$ cat config.mk
export PLATFORM = asap7
export DESIGN_NAME = data_ram_arbiter
export DESIGN_NICKNAME = d
export VERILOG_FILES = /design/src/rtl/data_ram_arbiter_pkg.sv /design/src/rtl/data_ram_arbiter_rr.sv /design/src/rtl/data_ram_arbiter.sv
export SDC_FILE = /design/constraint.sdc
export NUM_CORES = 1
export LEC_CHECK = 0
export ABC_AREA = 0
export BUFFER_PORTS_ARGS = -buffer_cell BUFx2_ASAP7_75t_R
export CAP_MARGIN = 20
export CORE_MARGIN = 1
export CORE_UTILIZATION = 35
export CORNER = WC
export CTS_CLUSTER_SIZE = 14
export DETAILED_ROUTE_END_ITERATION = 10
export GPL_TIMING_DRIVEN = 0
export PLACE_DENSITY = 0.66
export SLEW_MARGIN = 10
export SYNTH_ARGS = -nofsm -noshare
export SYNTH_HDL_FRONTEND = slang
export SYNTH_SLANG_ARGS = --single-unit
export TNS_END_PERCENT = 30
$ cat constraint.sdc
# times in ps, capacitances in fF
create_clock -name clk -period 1813 [get_ports clk]
set_clock_uncertainty 10 [all_clocks]
set_input_delay 90.65 -clock clk [delete_from_list [all_inputs] [get_ports clk]]
set_output_delay 90.65 -clock clk [all_outputs]
set_load 2 [all_outputs]
$ cat src/rtl/data_ram_arbiter_pkg.sv
// data_ram_arbiter_pkg: shared bus widths, RAM depth and sequencer state encodings
package data_ram_arbiter_pkg;
  localparam int ADDRESS_BUS_WIDTH = 10;
  localparam int DATA_BUS_WIDTH = 64;
  localparam logic [ADDRESS_BUS_WIDTH-1:0] NUM_DATA_ADDRESSES = ADDRESS_BUS_WIDTH'(512);
  localparam logic [1:0] ST_IDLE = 2'd0;
  localparam logic [1:0] ST_ISSUE = 2'd1;
  localparam logic [1:0] ST_CAPTURE = 2'd2;
endpackage

$ cat src/rtl/data_ram_arbiter_rr.sv
// rr_arbiter2: two-way round-robin arbiter; last_grant names the port that won the last handshake
module rr_arbiter2 (
  input  logic       clk,
  input  logic       reset,
  input  logic [1:0] req,
  input  logic       advance,
  output logic [1:0] grant,
  output logic       last_grant
);
  always_comb begin
    grant[0] = req[0] & (~req[1] | last_grant);
    grant[1] = req[1] & (~req[0] | ~last_grant);
  end
  always_ff @(posedge clk or posedge reset)
    if (reset) last_grant <= 1'b1;
    else if (advance) last_grant <= grant[1];
endmodule

$ cat src/rtl/data_ram_arbiter.sv
// data_ram_arbiter: two-port round-robin sequencer in front of the single-port data RAM
module data_ram_arbiter
  import data_ram_arbiter_pkg::*;
(
  input  logic                         clk,
  input  logic                         reset,
  input  logic                         p0_valid,
  input  logic                         p0_write,
  input  logic [ADDRESS_BUS_WIDTH-1:0] p0_addr,
  input  logic [DATA_BUS_WIDTH-1:0]    p0_wdata,
  output logic                         p0_ready,
  output logic                         p0_rvalid,
  output logic [DATA_BUS_WIDTH-1:0]    p0_rdata,
  input  logic                         p1_valid,
  input  logic                         p1_write,
  input  logic [ADDRESS_BUS_WIDTH-1:0] p1_addr,
  input  logic [DATA_BUS_WIDTH-1:0]    p1_wdata,
  output logic                         p1_ready,
  output logic                         p1_rvalid,
  output logic [DATA_BUS_WIDTH-1:0]    p1_rdata,
  output logic                         oob_err,
  output logic                         ram_cs,
  output logic                         ram_memRead,
  output logic                         ram_memWrite,
  output logic [ADDRESS_BUS_WIDTH-1:0] ram_address,
  output logic [DATA_BUS_WIDTH-1:0]    ram_writeData,
  input  logic [DATA_BUS_WIDTH-1:0]    ram_readData
);
  logic [1:0] state, grant;
  logic last_grant, idle, hs, sel_write, sel_oob, cmd_write, cmd_oob;
  logic [ADDRESS_BUS_WIDTH-1:0] sel_addr;
  logic [DATA_BUS_WIDTH-1:0] sel_wdata, cap_data;
  rr_arbiter2 u_arb (
    .clk       (clk),
    .reset     (reset),
    .req       ({p1_valid, p0_valid}),
    .advance   (hs),
    .grant     (grant),
    .last_grant(last_grant)
  );
  always_comb begin
    idle = state == ST_IDLE;
    hs = idle & |grant;
    p0_ready = idle & grant[0];
    p1_ready = idle & grant[1];
    sel_write = grant[1] ? p1_write : p0_write;
    sel_addr = grant[1] ? p1_addr : p0_addr;
    sel_wdata = grant[1] ? p1_wdata : p0_wdata;
    sel_oob = sel_addr >= NUM_DATA_ADDRESSES;
    cap_data = cmd_oob ? '0 : ram_readData;
  end
  // last_grant only moves on a handshake, so it names the owner of the op in flight
  always_ff @(posedge clk or posedge reset)
    if (reset) begin
      state <= ST_IDLE;
      cmd_write <= 1'b0;
      cmd_oob <= 1'b0;
      oob_err <= 1'b0;
      ram_cs <= 1'b0;
      ram_memRead <= 1'b0;
      ram_memWrite <= 1'b0;
      ram_address <= '0;
      ram_writeData <= '0;
      p0_rvalid <= 1'b0;
      p1_rvalid <= 1'b0;
      p0_rdata <= '0;
      p1_rdata <= '0;
    end else begin
      oob_err <= 1'b0;
      p0_rvalid <= 1'b0;
      p1_rvalid <= 1'b0;
      case (state)
        ST_IDLE: if (hs) begin
          state <= ST_ISSUE;
          cmd_write <= sel_write;
          cmd_oob <= sel_oob;
          ram_cs <= ~sel_oob;
          ram_memRead <= ~sel_oob & ~sel_write;
          ram_memWrite <= ~sel_oob & sel_write;
          ram_address <= sel_addr;
          ram_writeData <= sel_wdata;
        end
        ST_ISSUE: begin
          state <= cmd_write ? ST_IDLE : ST_CAPTURE;
          ram_cs <= ~cmd_oob & ~cmd_write;
          ram_memRead <= 1'b0;
          ram_memWrite <= 1'b0;
          oob_err <= cmd_oob;
        end
        ST_CAPTURE: begin
          state <= ST_IDLE;
          ram_cs <= 1'b0;
          if (last_grant) begin
            p1_rvalid <= 1'b1;
            p1_rdata <= cap_data;
          end else begin
            p0_rvalid <= 1'b1;
            p0_rdata <= cap_data;
          end
        end
        default: state <= ST_IDLE;
      endcase
    end
endmodule

* Word-level counts from Yosys, hierarchy flattened
Index checks and enable logic that the tools add are counted.
** Cells by class
- Mux-type cells :: 18
- Magnitude comparators :: 1
- Eq/ne operators :: 3
- Bitwise gates (word level) :: 17
- Reduce and logical (&&, ||, !) cells :: 9
** Operators with widths (number)
- 64-bit 2-to-1 mux :: 2
- 10-bit greater-or-equal comparator (second input constant) :: 1
- 10-bit 2-to-1 mux :: 1
- 2-bit AND reduction :: 5
- 1-bit 2-to-1 mux :: 9
- 1-bit bitwise AND :: 8
- 1-bit NOT :: 7
- 2-bit 2-to-1 mux :: 2
- 1-bit case mux with 2 select lines :: 2
- 2-bit case mux with 2 select lines :: 1
- 1-bit case mux with 3 select lines :: 1
- 3-bit nonzero test :: 1
- 2-bit by 1-bit == test with 1-bit output (second input constant) :: 1
- 2-bit == test (second input constant) :: 1
- 2-bit zero test :: 1
- 2-bit by 1-bit != test with 1-bit output (second input constant) :: 1
- 1-bit bitwise OR :: 2
- 2-bit nonzero test :: 1
- 2-bit OR reduction :: 1
** Word-level totals
- Bits in registers :: 213
- Bits of input ports :: 218
- Output and inout bits :: 210
- Word-level logic and storage cells :: 62

* Logic depth before layout (Yosys ltp)
Gate-level depths: netlist (run 1).
- Depth after elaboration :: 9
- Mapped depth :: 8
- Gate-level depth less buffers :: 4

* Modules after synthesis
From an unflattened synthesis (run 1), not the netlist that was laid out.
** Second synthesis, totals
- Cells, all modules :: 1151
- Area, all modules :: 153.848 µm²
** By module, submodules not included
- data_ram_arbiter :: area an instance 152.871 µm², instances 1, cells an instance 1142, seq. area each 79.986 µm²
- rr_arbiter2 :: area an instance 0.977 µm², instances 1, cells an instance 9, seq. area each 0.379 µm²

* Least setup slack after synthesis (run 1)
No wires, ideal clock.
- Path type :: flip-flop to flip-flop
- From :: register state[1]
- To :: register ram_address[9]
- Stages on the path, launching flop included :: 7
- Library setup time :: 34.0 ps
- Slack :: 1423.3 ps
- Data arrival time :: 345.7 ps
- Cells stage by stage :: DFFASRHQNx1 > NAND2x2 > OR2x2 > BUFx3 > BUFx12f > BUFx3 > OA21x2
** On the way
- Word-level cells in the longest chain between the ends :: 3
** Ends and longest elaborated chain
- start: declaration :: line data_ram_arbiter.sv:29 : logic [1:0] state, grant;
- start signal: assignment :: line data_ram_arbiter.sv:84 : state <= cmd_write ? ST_IDLE : ST_CAPTURE;
- 2-bit zero test (*) :: line data_ram_arbiter.sv:42, data_ram_arbiter.sv:72
- 1-bit bitwise AND :: line data_ram_arbiter.sv:43 : hs = idle & |grant;
- 2-bit AND reduction (no line) (*)
- end signal: assignment :: line data_ram_arbiter.sv:80 : ram_address <= sel_addr;
- end: declaration :: line data_ram_arbiter.sv:25 : output logic [ADDRESS_BUS_WIDTH-1:0] ram_address,
Mark *: on every way between the ends. The rest lies on a longest branch, timed or not.
A chain may end at the register's enable or synchronous reset.

* Final worst setup path (run 1)
- From :: register u_arb.last_grant
- To :: output port p1_ready
** On the way
- Word-level cells in the longest chain between the ends :: 4
** Ends and longest elaborated chain
- start: declaration :: line data_ram_arbiter_rr.sv:8 : output logic last_grant
- start signal: assignment :: line data_ram_arbiter_rr.sv:16 : else if (advance) last_grant <= grant[1];
- 1-bit NOT (no line)
- 1-bit bitwise OR :: line data_ram_arbiter_rr.sv:12 : grant[1] = req[1] & (~req[0] | ~last_grant);
- 1-bit bitwise AND :: line data_ram_arbiter_rr.sv:12
- 1-bit bitwise AND :: line data_ram_arbiter.sv:45 : p1_ready = idle & grant[1];
- end: declaration :: line data_ram_arbiter.sv:18 : output logic p1_ready,
No other way between the ends.

==> results of run 1 <==
[power by group]
part / switching, uW / internal [uW]
clock: 37.7 / 54.2
sequential: 34.8 / 169
combinational: 149 / 151
total: 222 / 375
[cell families (layout without fill, tap and decap cells)]
logic type / Yosys count / in the layout
simple gates: 281 / 281
other cells: 1 / 212
compound gates: 365 / 365
flops: 212 / 212
buf+inv: 301 / 924
[flip-flops by register name, indices dropped and copies added, names as in the netlist]
name and count:
cmd_write 1, oob_err 1, p0_rdata 64, p0_rvalid 1, p1_rdata 64, p1_rvalid 1
ram_address 10, ram_cs 1, ram_memRead 1, ram_memWrite 1, ram_writeData 64, state 2
u_arb.last_grant 1
[critical path, cell delays in order, from the launching register on]
cell,delay (ps)
DFFASRHQNx1,138
INVx1,47
AO21x2,59
BUFx2,64
NOR2x1,28
BUFx2,40
[stage by stage]
| stage | instances | worst slack [ps] | instance area [um2] | utilization, % |
|---|---|---|---|---|
| after floorplan | 1371 | 427 | 168 | - |
| after global placement | 1954 | 10.2 | 204 | 45.5 |
| after detailed placement | 1961 | 1339 | 206 | 46.0 |
| after CTS | 2148 | 1175 | 223 | 49.9 |
| after global routing | 2150 | 1148 | 223 | 49.9 |
| final | 2150 | 1188 | 223 | 49.9 |
[path summary, 6_finish.rpt]
check | startpoint | endpoint | slack, ps | cells past startpoint
max | u_arb.last_grant | p1_ready | 1188 | 5
min | ram_readData[50] | p0_rdata[50] | 19 | 4
max reg2reg | u_arb.last_grant | ram_writeData[12] | 1343 | 6
min reg2reg | ram_writeData[61] | ram_writeData[61] | 93 | 2
max in group asynchronous | reset | u_arb.last_grant | 1544 | 8
min in group asynchronous | reset | ram_writeData[62] | 34 | 5
[layer usage]
layer  global-route usage (%)  routed length, um  vias to the layer above
M7                          0                  0                        -
M6                          0                  0                        0
M5                       2.56                210                        0
M4                       5.05                694                      225
M3                       19.7               2100                      989
M2                       22.2               1610                     7065
M1                          -                  -                     5071
[placed cells by master (no fill, tap or decap), types with 2 or more instances in the layout]
cell type,synthesis,layout
AND3x1,5,5
BUFx2,45,625
DFFASRHQNx1,212,212
AO21x1,205,205
BUFx8,0,31
AOI211x1,2,2
NAND2x1,76,76
TIEHIx1,1,212
BUFx12f,3,4
BUFx6f,14,14
OA21x2,76,76
BUFx4,0,3
NOR2x1,130,130
BUFx16f,0,6
BUFx3,22,22
OA211x2,75,75
AND2x2,67,67
BUFx4f,2,2
BUFx10,0,2
INVx1,214,213
[layout make-up]
| class | count | area (um2) |
|---|---|---|
| Multi-Input combinational cell | 646 | 60.5 |
| Inverter | 215 | 9.46 |
| Timing Repair Buffer | 579 | 43.9 |
| Buffer | 86 | 8.27 |
| Fill cell | 2307 | 224 |
| Tap cell | 156 | 4.55 |
| Sequential cell | 212 | 80.4 |
| Clock buffer | 44 | 6.72 |
| Tie cell | 212 | 9.27 |
==> impl_metrics.env, run 1 <==
export IMPL_globalRouteTotalUtil_pct=10.1
export IMPL_die_y_um=23.3
export IMPL_syn_inst=1160
export IMPL_clock_sinks=212
export IMPL_hp_class="input pin to flop"
export IMPL_rows=78
export IMPL_dieArea_um2=542
export IMPL_start_kind="flop"
export IMPL_yosys_area_share_simple_pct=15.5
export IMPL_ys_types=27
export IMPL_antenna_cells=0
export IMPL_wl_per_cell_um=2.15
export IMPL_portBuffers=427
export IMPL_drt_vias_per_instance=6.21
export IMPL_avgSynthCellArea_um2=0.137
export IMPL_synth_area_um2=159
export IMPL_synthDominantCellAreaShare_pct=50.7
export IMPL_synth_compound_area_share_pct=22.6
export IMPL_p_total_uw=599
export IMPL_htreeDepth=1
export IMPL_dr_pass1_iters=4
export IMPL_leakage_uw=2.36
export IMPL_syn_to_final_growth_pct=40.6
export IMPL_ys_top_cells_by_area="DFFASRHQNx1 (51%), AO21x1 (11%), NOR2x1 (7.2%)"
export IMPL_cts_max_path_buffers=3
export IMPL_gp_congestion=0.580
export IMPL_vdd_drop_max_mv=1.14
export IMPL_cts_setup_buffers=0
export IMPL_worstPathMaxFanout=10
export IMPL_setup_viol=0
export IMPL_synth_common_cells="INVx1 (214), DFFASRHQNx1 (212), AO21x1 (205)"
export IMPL_yosysMostFrequentCell="INVx1"
export IMPL_synth_comb_area_leader="compound AO/OA/AOI/OAI gates"
export IMPL_synth_xor_area_share_pct=0
export IMPL_clk_latency_ps=146
export IMPL_max_freq_mhz=1600
export IMPL_async_reset_ff_share_pct=100
export IMPL_synth_top_cell_by_area="DFFASRHQNx1"
export IMPL_dpl_hpwl_mm=3.55
export IMPL_io_pins=428
export IMPL_ys_seq_area_share_pct=50.7
export IMPL_wl_mm=4.62
export IMPL_power_density_nw_per_um2=2680
export IMPL_numCtsBuffers=27
export IMPL_synth_fa_ha_area_share_pct=0
export IMPL_cts_resized=0
export IMPL_status="completed"
export IMPL_drc=0
export IMPL_synth_warnings=1
export IMPL_gr_total_overflow=0
export IMPL_grt_pass1_vias=13100
export IMPL_crit_required_ps=1712
export IMPL_synth_seq_cells=212
export IMPL_initial_core_util_pct=35.5
export IMPL_maxSlewViolCount=0
export IMPL_critPathArrivalTime_ps=524
export IMPL_grt_pass1_wl_mm=7.01
export IMPL_path_clk_slew_ps=24
export IMPL_period_share_pct=34.5
export IMPL_crit_type="flop to primary output"
export IMPL_core_um2=447
export IMPL_grt_max_degree=36
export IMPL_die_w_um=23.3
export IMPL_num_vias=13400
export IMPL_rsz0062_at_grt="no"
export IMPL_nets=2197
export IMPL_relSlewSlack_pct=61.2
export IMPL_hold_violations=0
export IMPL_clockRootBuffer="BUFx4"
export IMPL_drive_gt1_share_pct=46.8
export IMPL_drtIter0Drc=259
export IMPL_worstMarginPinSlew_ps=124
export IMPL_end_kind="primary output"
export IMPL_setup_tns_ps=0
export IMPL_fin_crit_ps=625
export IMPL_synth_flop_cell="DFFASRHQNx1"
export IMPL_ant_nets=0
export IMPL_tritoncts="built"
export IMPL_whs_ps=18.9
export IMPL_cts_hold_buf=143
export IMPL_drv_cap=0
No activity file was read; power rests on OpenSTA's default activity.
==> run 2, diff against run 1 <==
clock period = 630 ps   (was 1813 ps; I/O delays follow)
==> impl_metrics.env, run 2 (synthesis gave the netlist of run 1 again) <==
export IMPL_status="completed"
export IMPL_whs_ps=10.6
export IMPL_relSlewSlack_pct=24.5
export IMPL_end_kind="primary output"
export IMPL_grt_pass1_vias=14300
export IMPL_drive_gt1_share_pct=55.7
export IMPL_clockRootBuffer="BUFx4"
export IMPL_drc=0
export IMPL_worstPathMaxFanout=10
export IMPL_critPathArrivalTime_ps=531
export IMPL_dr_pass1_iters=4
export IMPL_crit_chain="INVx1 -> AO21x2 -> BUFx2 -> NOR2x1 -> BUFx2"
export IMPL_seq_power_share_pct=31.3
export IMPL_gr_total_overflow=0
export IMPL_fin_util_pct=56.4
export IMPL_core_um2=447
export IMPL_leakage_uw=2.77
export IMPL_die_w_um=23.3
export IMPL_crit_type="flop to primary output"
export IMPL_post_place_ws_ps=167
export IMPL_drtIter0Drc=335
export IMPL_hold_depth=6
export IMPL_setup_slack_ps=57.0
export IMPL_globalRouteTotalUtil_pct=10.2
export IMPL_portBuffers=427
export IMPL_die_y_um=23.3
export IMPL_comb_power_share_pct=53.8
export IMPL_setup_viol=0
export IMPL_nets=2592
export IMPL_drt_vias_per_instance=6.01
export IMPL_path_depth=5
export IMPL_period_share_pct=90.9
export IMPL_clk_latency_ps=147
export IMPL_layout_commonest_cell="BUFx2"
export IMPL_clockPowerShare_pct=14.9
export IMPL_clock_sinks=212
export IMPL_power_density_nw_per_um2=7480
export IMPL_reg2reg_depth=8
export IMPL_vdd_drop_max_mv=3.57
export IMPL_p_total_uw=1880
export IMPL_p_int_uw=1200
export IMPL_critPathMostFrequentCell="BUFx2"
export IMPL_num_vias=15300
export IMPL_grt_pass1_wl_mm=7.22
export IMPL_wl_m2_mm=1.63
export IMPL_path_clk_slew_ps=23
export IMPL_wl_m4_um=748
export IMPL_ant_nets=0
export IMPL_max_stage_delay_ps=140
export IMPL_syn_to_final_growth_pct=58.8
export IMPL_cp_slowest_cell="DFFASRHQNx1"
export IMPL_crit_buf_inv=3
export IMPL_switching_power_uw=682
export IMPL_rows=78
export IMPL_tritoncts="built"
export IMPL_rsz0062_at_grt="no"
export IMPL_initial_core_util_pct=35.5
export IMPL_drv_cap=0
export IMPL_reg_top3="p0_rdata (64), p1_rdata (64), ram_writeData (64)"
export IMPL_grt_max_degree=75
export IMPL_fill_cells=2175
export IMPL_routed_wl_m3_mm=2.29
export IMPL_wl_mm=4.86
export IMPL_hold_violations=0
export IMPL_cts_max_path_buffers=3
export IMPL_start_kind="flop"
export IMPL_antenna_cells=0
export IMPL_wl_per_cell_um=1.91
export IMPL_setup_tns_ps=0
export IMPL_numCtsBuffers=28
export IMPL_swShare_pct=36.2
export IMPL_maxSlewViolCount=0
export IMPL_most_common_layout_cells="BUFx2 (1027), INVx1 (213), DFFASRHQNx1 (212), TIEHIx1 (212), AO21x1 (205)"
export IMPL_crit_required_ps=589
export IMPL_critPathTopFamily="buffers and inverters"
export IMPL_hp_class="input pin to flop"
export IMPL_io_pins=428
export IMPL_fin_crit_ps=573
export IMPL_dpl_hpwl_mm=3.45
export IMPL_htreeDepth=1
export IMPL_dieArea_um2=542
export IMPL_max_freq_mhz=1750
export IMPL_gp_congestion=0.577
export IMPL_worstMarginPinSlew_ps=242
[run 2: cell types whose count changed in the layout (fill, tap and decap cells not counted), sizes merged]
cell and delta:
BUF +399, INV +1
[run 2: metrics by stage]
step	instance area, um2	std cells
after floorplan	168	1371
after global placement	204	1954
after detailed placement	205	1957
after CTS	242	2412
after global routing	252	2550
final	252	2550
[run 2: path summary, 6_finish.rpt]
check	startpoint	endpoint	slack [ps]
max in group asynchronous	reset	u_arb.last_grant	284
min in group asynchronous	reset	p0_rdata[10]	22
min	ram_readData[29]	p1_rdata[29]	11
max reg2reg	u_arb.last_grant	ram_writeData[13]	112
min reg2reg	cmd_write	state[1]	91
max	u_arb.last_grant	p1_ready	57
[run 2: worst reg2reg max path: cells and delay by family, from the launching register on]
family,cells,stage delay (ps)
AOI/OAI and AO/OA,3,128
buffers and inverters,5,209
DFF,1,140
[run 2: routing by layer]
| layer | track usage [%] | up-vias | share of wire, % |
|---|---|---|---|
| M7 | 0 | - | 0 |
| M6 | 0 | 0 | 0 |
| M5 | 2.37 | 0 | 4.1 |
| M4 | 5.41 | 218 | 15 |
| M3 | 20.7 | 1135 | 47 |
| M2 | 21.7 | 8098 | 34 |
| M1 | - | 5866 | - |
[run 2: repair_timing]
| action | in CTS | in global routing |
|---|---|---|
| gates resized for setup | 0 | 0 |
| setup buffers | 0 | 0 |
| endpoints found under the hold margin | 286 | 85 |
| hold buffers | 405 | 138 |
[run 2: power by group through the flow]
stage	clock, uW	sequential (uW)	combinational, uW
2_1_floorplan	0	578	610
3_3_place_gp	0	592	849
3_5_place_dp	0	592	854
4_1_cts	284	589	971
5_1_grt	296	597	1060
6_report	280	589	1010
[run 2: final cells by class]
| class | count | area, um2 | share of cell area [%] |
|---|---|---|---|
| Clock buffer | 49 | 7.22 | 2.87 |
| Sequential cell | 212 | 80.4 | 31.9 |
| Inverter | 215 | 9.56 | 3.80 |
| Clock inverter | 1 | 0.117 | 0.0463 |
| Tap cell | 156 | 4.55 | 1.81 |
| Multi-Input combinational cell | 646 | 60.5 | 24.0 |
| Timing Repair Buffer | 973 | 72.0 | 28.6 |
| Buffer | 86 | 8.27 | 3.28 |
| Tie cell | 212 | 9.27 | 3.68 |
==> run 3, diff against run 2 <==
ABC_AREA = 1   (was 0)
==> impl_metrics.env, run 3 <==
export IMPL_dr_pass1_iters=4
export IMPL_synth_seq_cells=212
export IMPL_max_freq_mhz=1900
export IMPL_crit_buf_inv=5
export IMPL_tritoncts="built"
export IMPL_initial_core_util_pct=35.3
export IMPL_gr_total_overflow=0
export IMPL_synth_common_cells="INVx1 (220), DFFASRHQNx1 (212), NOR2x1 (211)"
export IMPL_crit_type="flop to flop"
export IMPL_max_stage_delay_ps=127
export IMPL_fill_cells=1865
export IMPL_dpl_hpwl_mm=3.27
export IMPL_vdd_drop_max_mv=3.31
export IMPL_io_pins=428
export IMPL_relSlewSlack_pct=50.7
export IMPL_r2r_slack_ps=104
export IMPL_cp_slowest_cell="DFFASRHQNx1"
export IMPL_p_total_uw=1990
export IMPL_die_w_um=22.9
export IMPL_async_reset_ff_share_pct=100
export IMPL_portBuffers=427
export IMPL_ys_seq_area_share_pct=52.4
export IMPL_numCtsBuffers=27
export IMPL_fin_util_pct=60.7
export IMPL_grt_pass1_wl_mm=7.13
export IMPL_routed_wl_m3_mm=2.68
export IMPL_rsz0062_at_grt="no"
export IMPL_r2r_end="ram_writeData[16]"
export IMPL_reg2reg_depth=9
export IMPL_wl_m2_mm=1.79
export IMPL_reg_top3="p0_rdata (64), p1_rdata (64), ram_writeData (64)"
export IMPL_syn_to_final_growth_pct=71.9
export IMPL_drv_cap=0
export IMPL_critPathMostFrequentCell="BUFx2"
export IMPL_clk_latency_ps=145
export IMPL_nets=2760
export IMPL_status="completed"
export IMPL_worstPathMaxFanout=10
export IMPL_wl_m4_um=837
export IMPL_wl_mm=5.52
export IMPL_ys_top_cells_by_area="DFFASRHQNx1 (52%), NOR2x1 (12%), AO21x1 (7.4%)"
export IMPL_drive_gt1_share_pct=54.9
export IMPL_avgSynthCellArea_um2=0.142
export IMPL_die_y_um=22.9
export IMPL_grt_max_degree=76
export IMPL_drtIter0Drc=262
export IMPL_start_kind="flop"
export IMPL_cts_max_path_buffers=3
export IMPL_drt_vias_per_instance=6.00
export IMPL_grt_pass1_vias=13600
export IMPL_dieArea_um2=526
export IMPL_hold_violations=0
export IMPL_synth_flop_cell="DFFASRHQNx1"
export IMPL_period_share_pct=83.4
export IMPL_fin_crit_ps=526
export IMPL_synthDominantCellAreaShare_pct=52.4
export IMPL_end_kind="flop"
export IMPL_clock_sinks=212
export IMPL_worstMarginPinSlew_ps=158
export IMPL_power_density_nw_per_um2=7530
export IMPL_antenna_cells=0
export IMPL_ant_nets=0
export IMPL_crit_chain="NAND2x2 -> NOR2x2 -> BUFx3 -> BUFx3 -> OAI21x1 -> BUFx2 -> OAI22x1 -> BUFx2 -> BUFx2"
export IMPL_drc=0
export IMPL_r2r_start="state[0]"
export IMPL_ys_types=19
export IMPL_synth_area_um2=153
export IMPL_htreeDepth=1
export IMPL_syn_inst=1082
export IMPL_maxSlewViolCount=0
export IMPL_synth_top_cell_by_area="DFFASRHQNx1"
export IMPL_num_vias=16300
export IMPL_synth_warnings=1
export IMPL_ff_latch_area_um2=80.4
export IMPL_core_um2=434
export IMPL_globalRouteTotalUtil_pct=10.4
export IMPL_gp_congestion=0.579
export IMPL_rows=77
export IMPL_path_clk_slew_ps=24
export IMPL_yosysMostFrequentCell="INVx1"
export IMPL_most_common_layout_cells="BUFx2 (1259), INVx1 (219), DFFASRHQNx1 (212), TIEHIx1 (212), NOR2x1 (211)"
export IMPL_hp_class="input pin to flop"
export IMPL_holdCritStartpoint="p0_wdata[9]"
export IMPL_wl_per_cell_um=2.03
export IMPL_layout_commonest_cell="BUFx2"
export IMPL_setup_viol=0
export IMPL_critPathArrivalTime_ps=625
export IMPL_multi_input_area_um2=57.6
export IMPL_leakage_uw=2.89
export IMPL_holdPathEnd="ram_writeData[9]"
export IMPL_critPathTopFamily="buffers and inverters"
export IMPL_clockRootBuffer="BUFx4"
export IMPL_crit_required_ps=729
export IMPL_hold_depth=7
## run 3: worst max path at each step
stage	start	to	slack (ps)	cells past startpoint
after detailed placement	state[0]	ram_writeData[34]	202	5
after global placement	reset	u_arb.last_grant	-13	2
after CTS	ram_address[9]	ram_address[9]	92	5
after floorplan	reset	u_arb.last_grant	157	1
after global routing	ram_address[9]	ram_address[9]	70	5
final	state[0]	ram_writeData[16]	104	9
## run 3: what timing repair did
action,in CTS,in global routing
setup buffers,0,0
hold buffers,386,405
hold endpoints to repair,419,157
## run 3: stage by stage
step / TNS, ps / hold WS, ps / std cells / instance area (um2) / setup WS (ps)
floorplan: 0 / 31.4 / 1293 / 163 / 157
global placement: -13.3 / 58.9 / 1874 / 198 / -13.3
detailed placement: 0 / 59.8 / 1876 / 199 / 202
CTS: 0 / -73.0 / 2307 / 234 / 91.6
global route: 0 / -2.85 / 2712 / 264 / 69.9
finish: 0 / 9.08 / 2712 / 264 / 104
## run 3: power by group
part	switching [uW]	leakage [uW]	internal [uW]
sequential	111	0.456	488
clock	111	0.123	156
combinational	546	2.31	573
## run 3: layer usage
| layer | global-route usage (%) | part of all wire (%) |
|---|---|---|
| M3 | 20.6 | 49 |
| M2 | 22.9 | 33 |
| M4 | 5.19 | 15 |
| M5 | 2.22 | 3.7 |
| M6 | 0 | 0 |
| M7 | 0 | 0 |
## run 3: logic make-up after synthesis
logic type	after synthesis	synth area share (%)
other	1	0.0285
flip-flops	212	52.4
AND/OR/NAND/NOR	293	16.8
AO/OA/AOI/OAI	286	20.7
buffers and inverters	290	10.1
## run 3: tightest hold or removal path: stages
cell and delay (ps):
BUFx2 24, BUFx2 26, BUFx2 28, NOR2x1 14
BUFx2 25, OAI22x1 11, BUFx2 26
## run 3: final cells by class
cell class | instances | area share, %
Timing Repair Buffer | 1220 | 34.0
Tap cell | 154 | 1.70
Buffer | 68 | 2.18
Clock buffer | 45 | 2.56
Inverter | 222 | 3.75
Multi-Input combinational cell | 579 | 21.8
Tie cell | 212 | 3.51
Sequential cell | 212 | 30.5
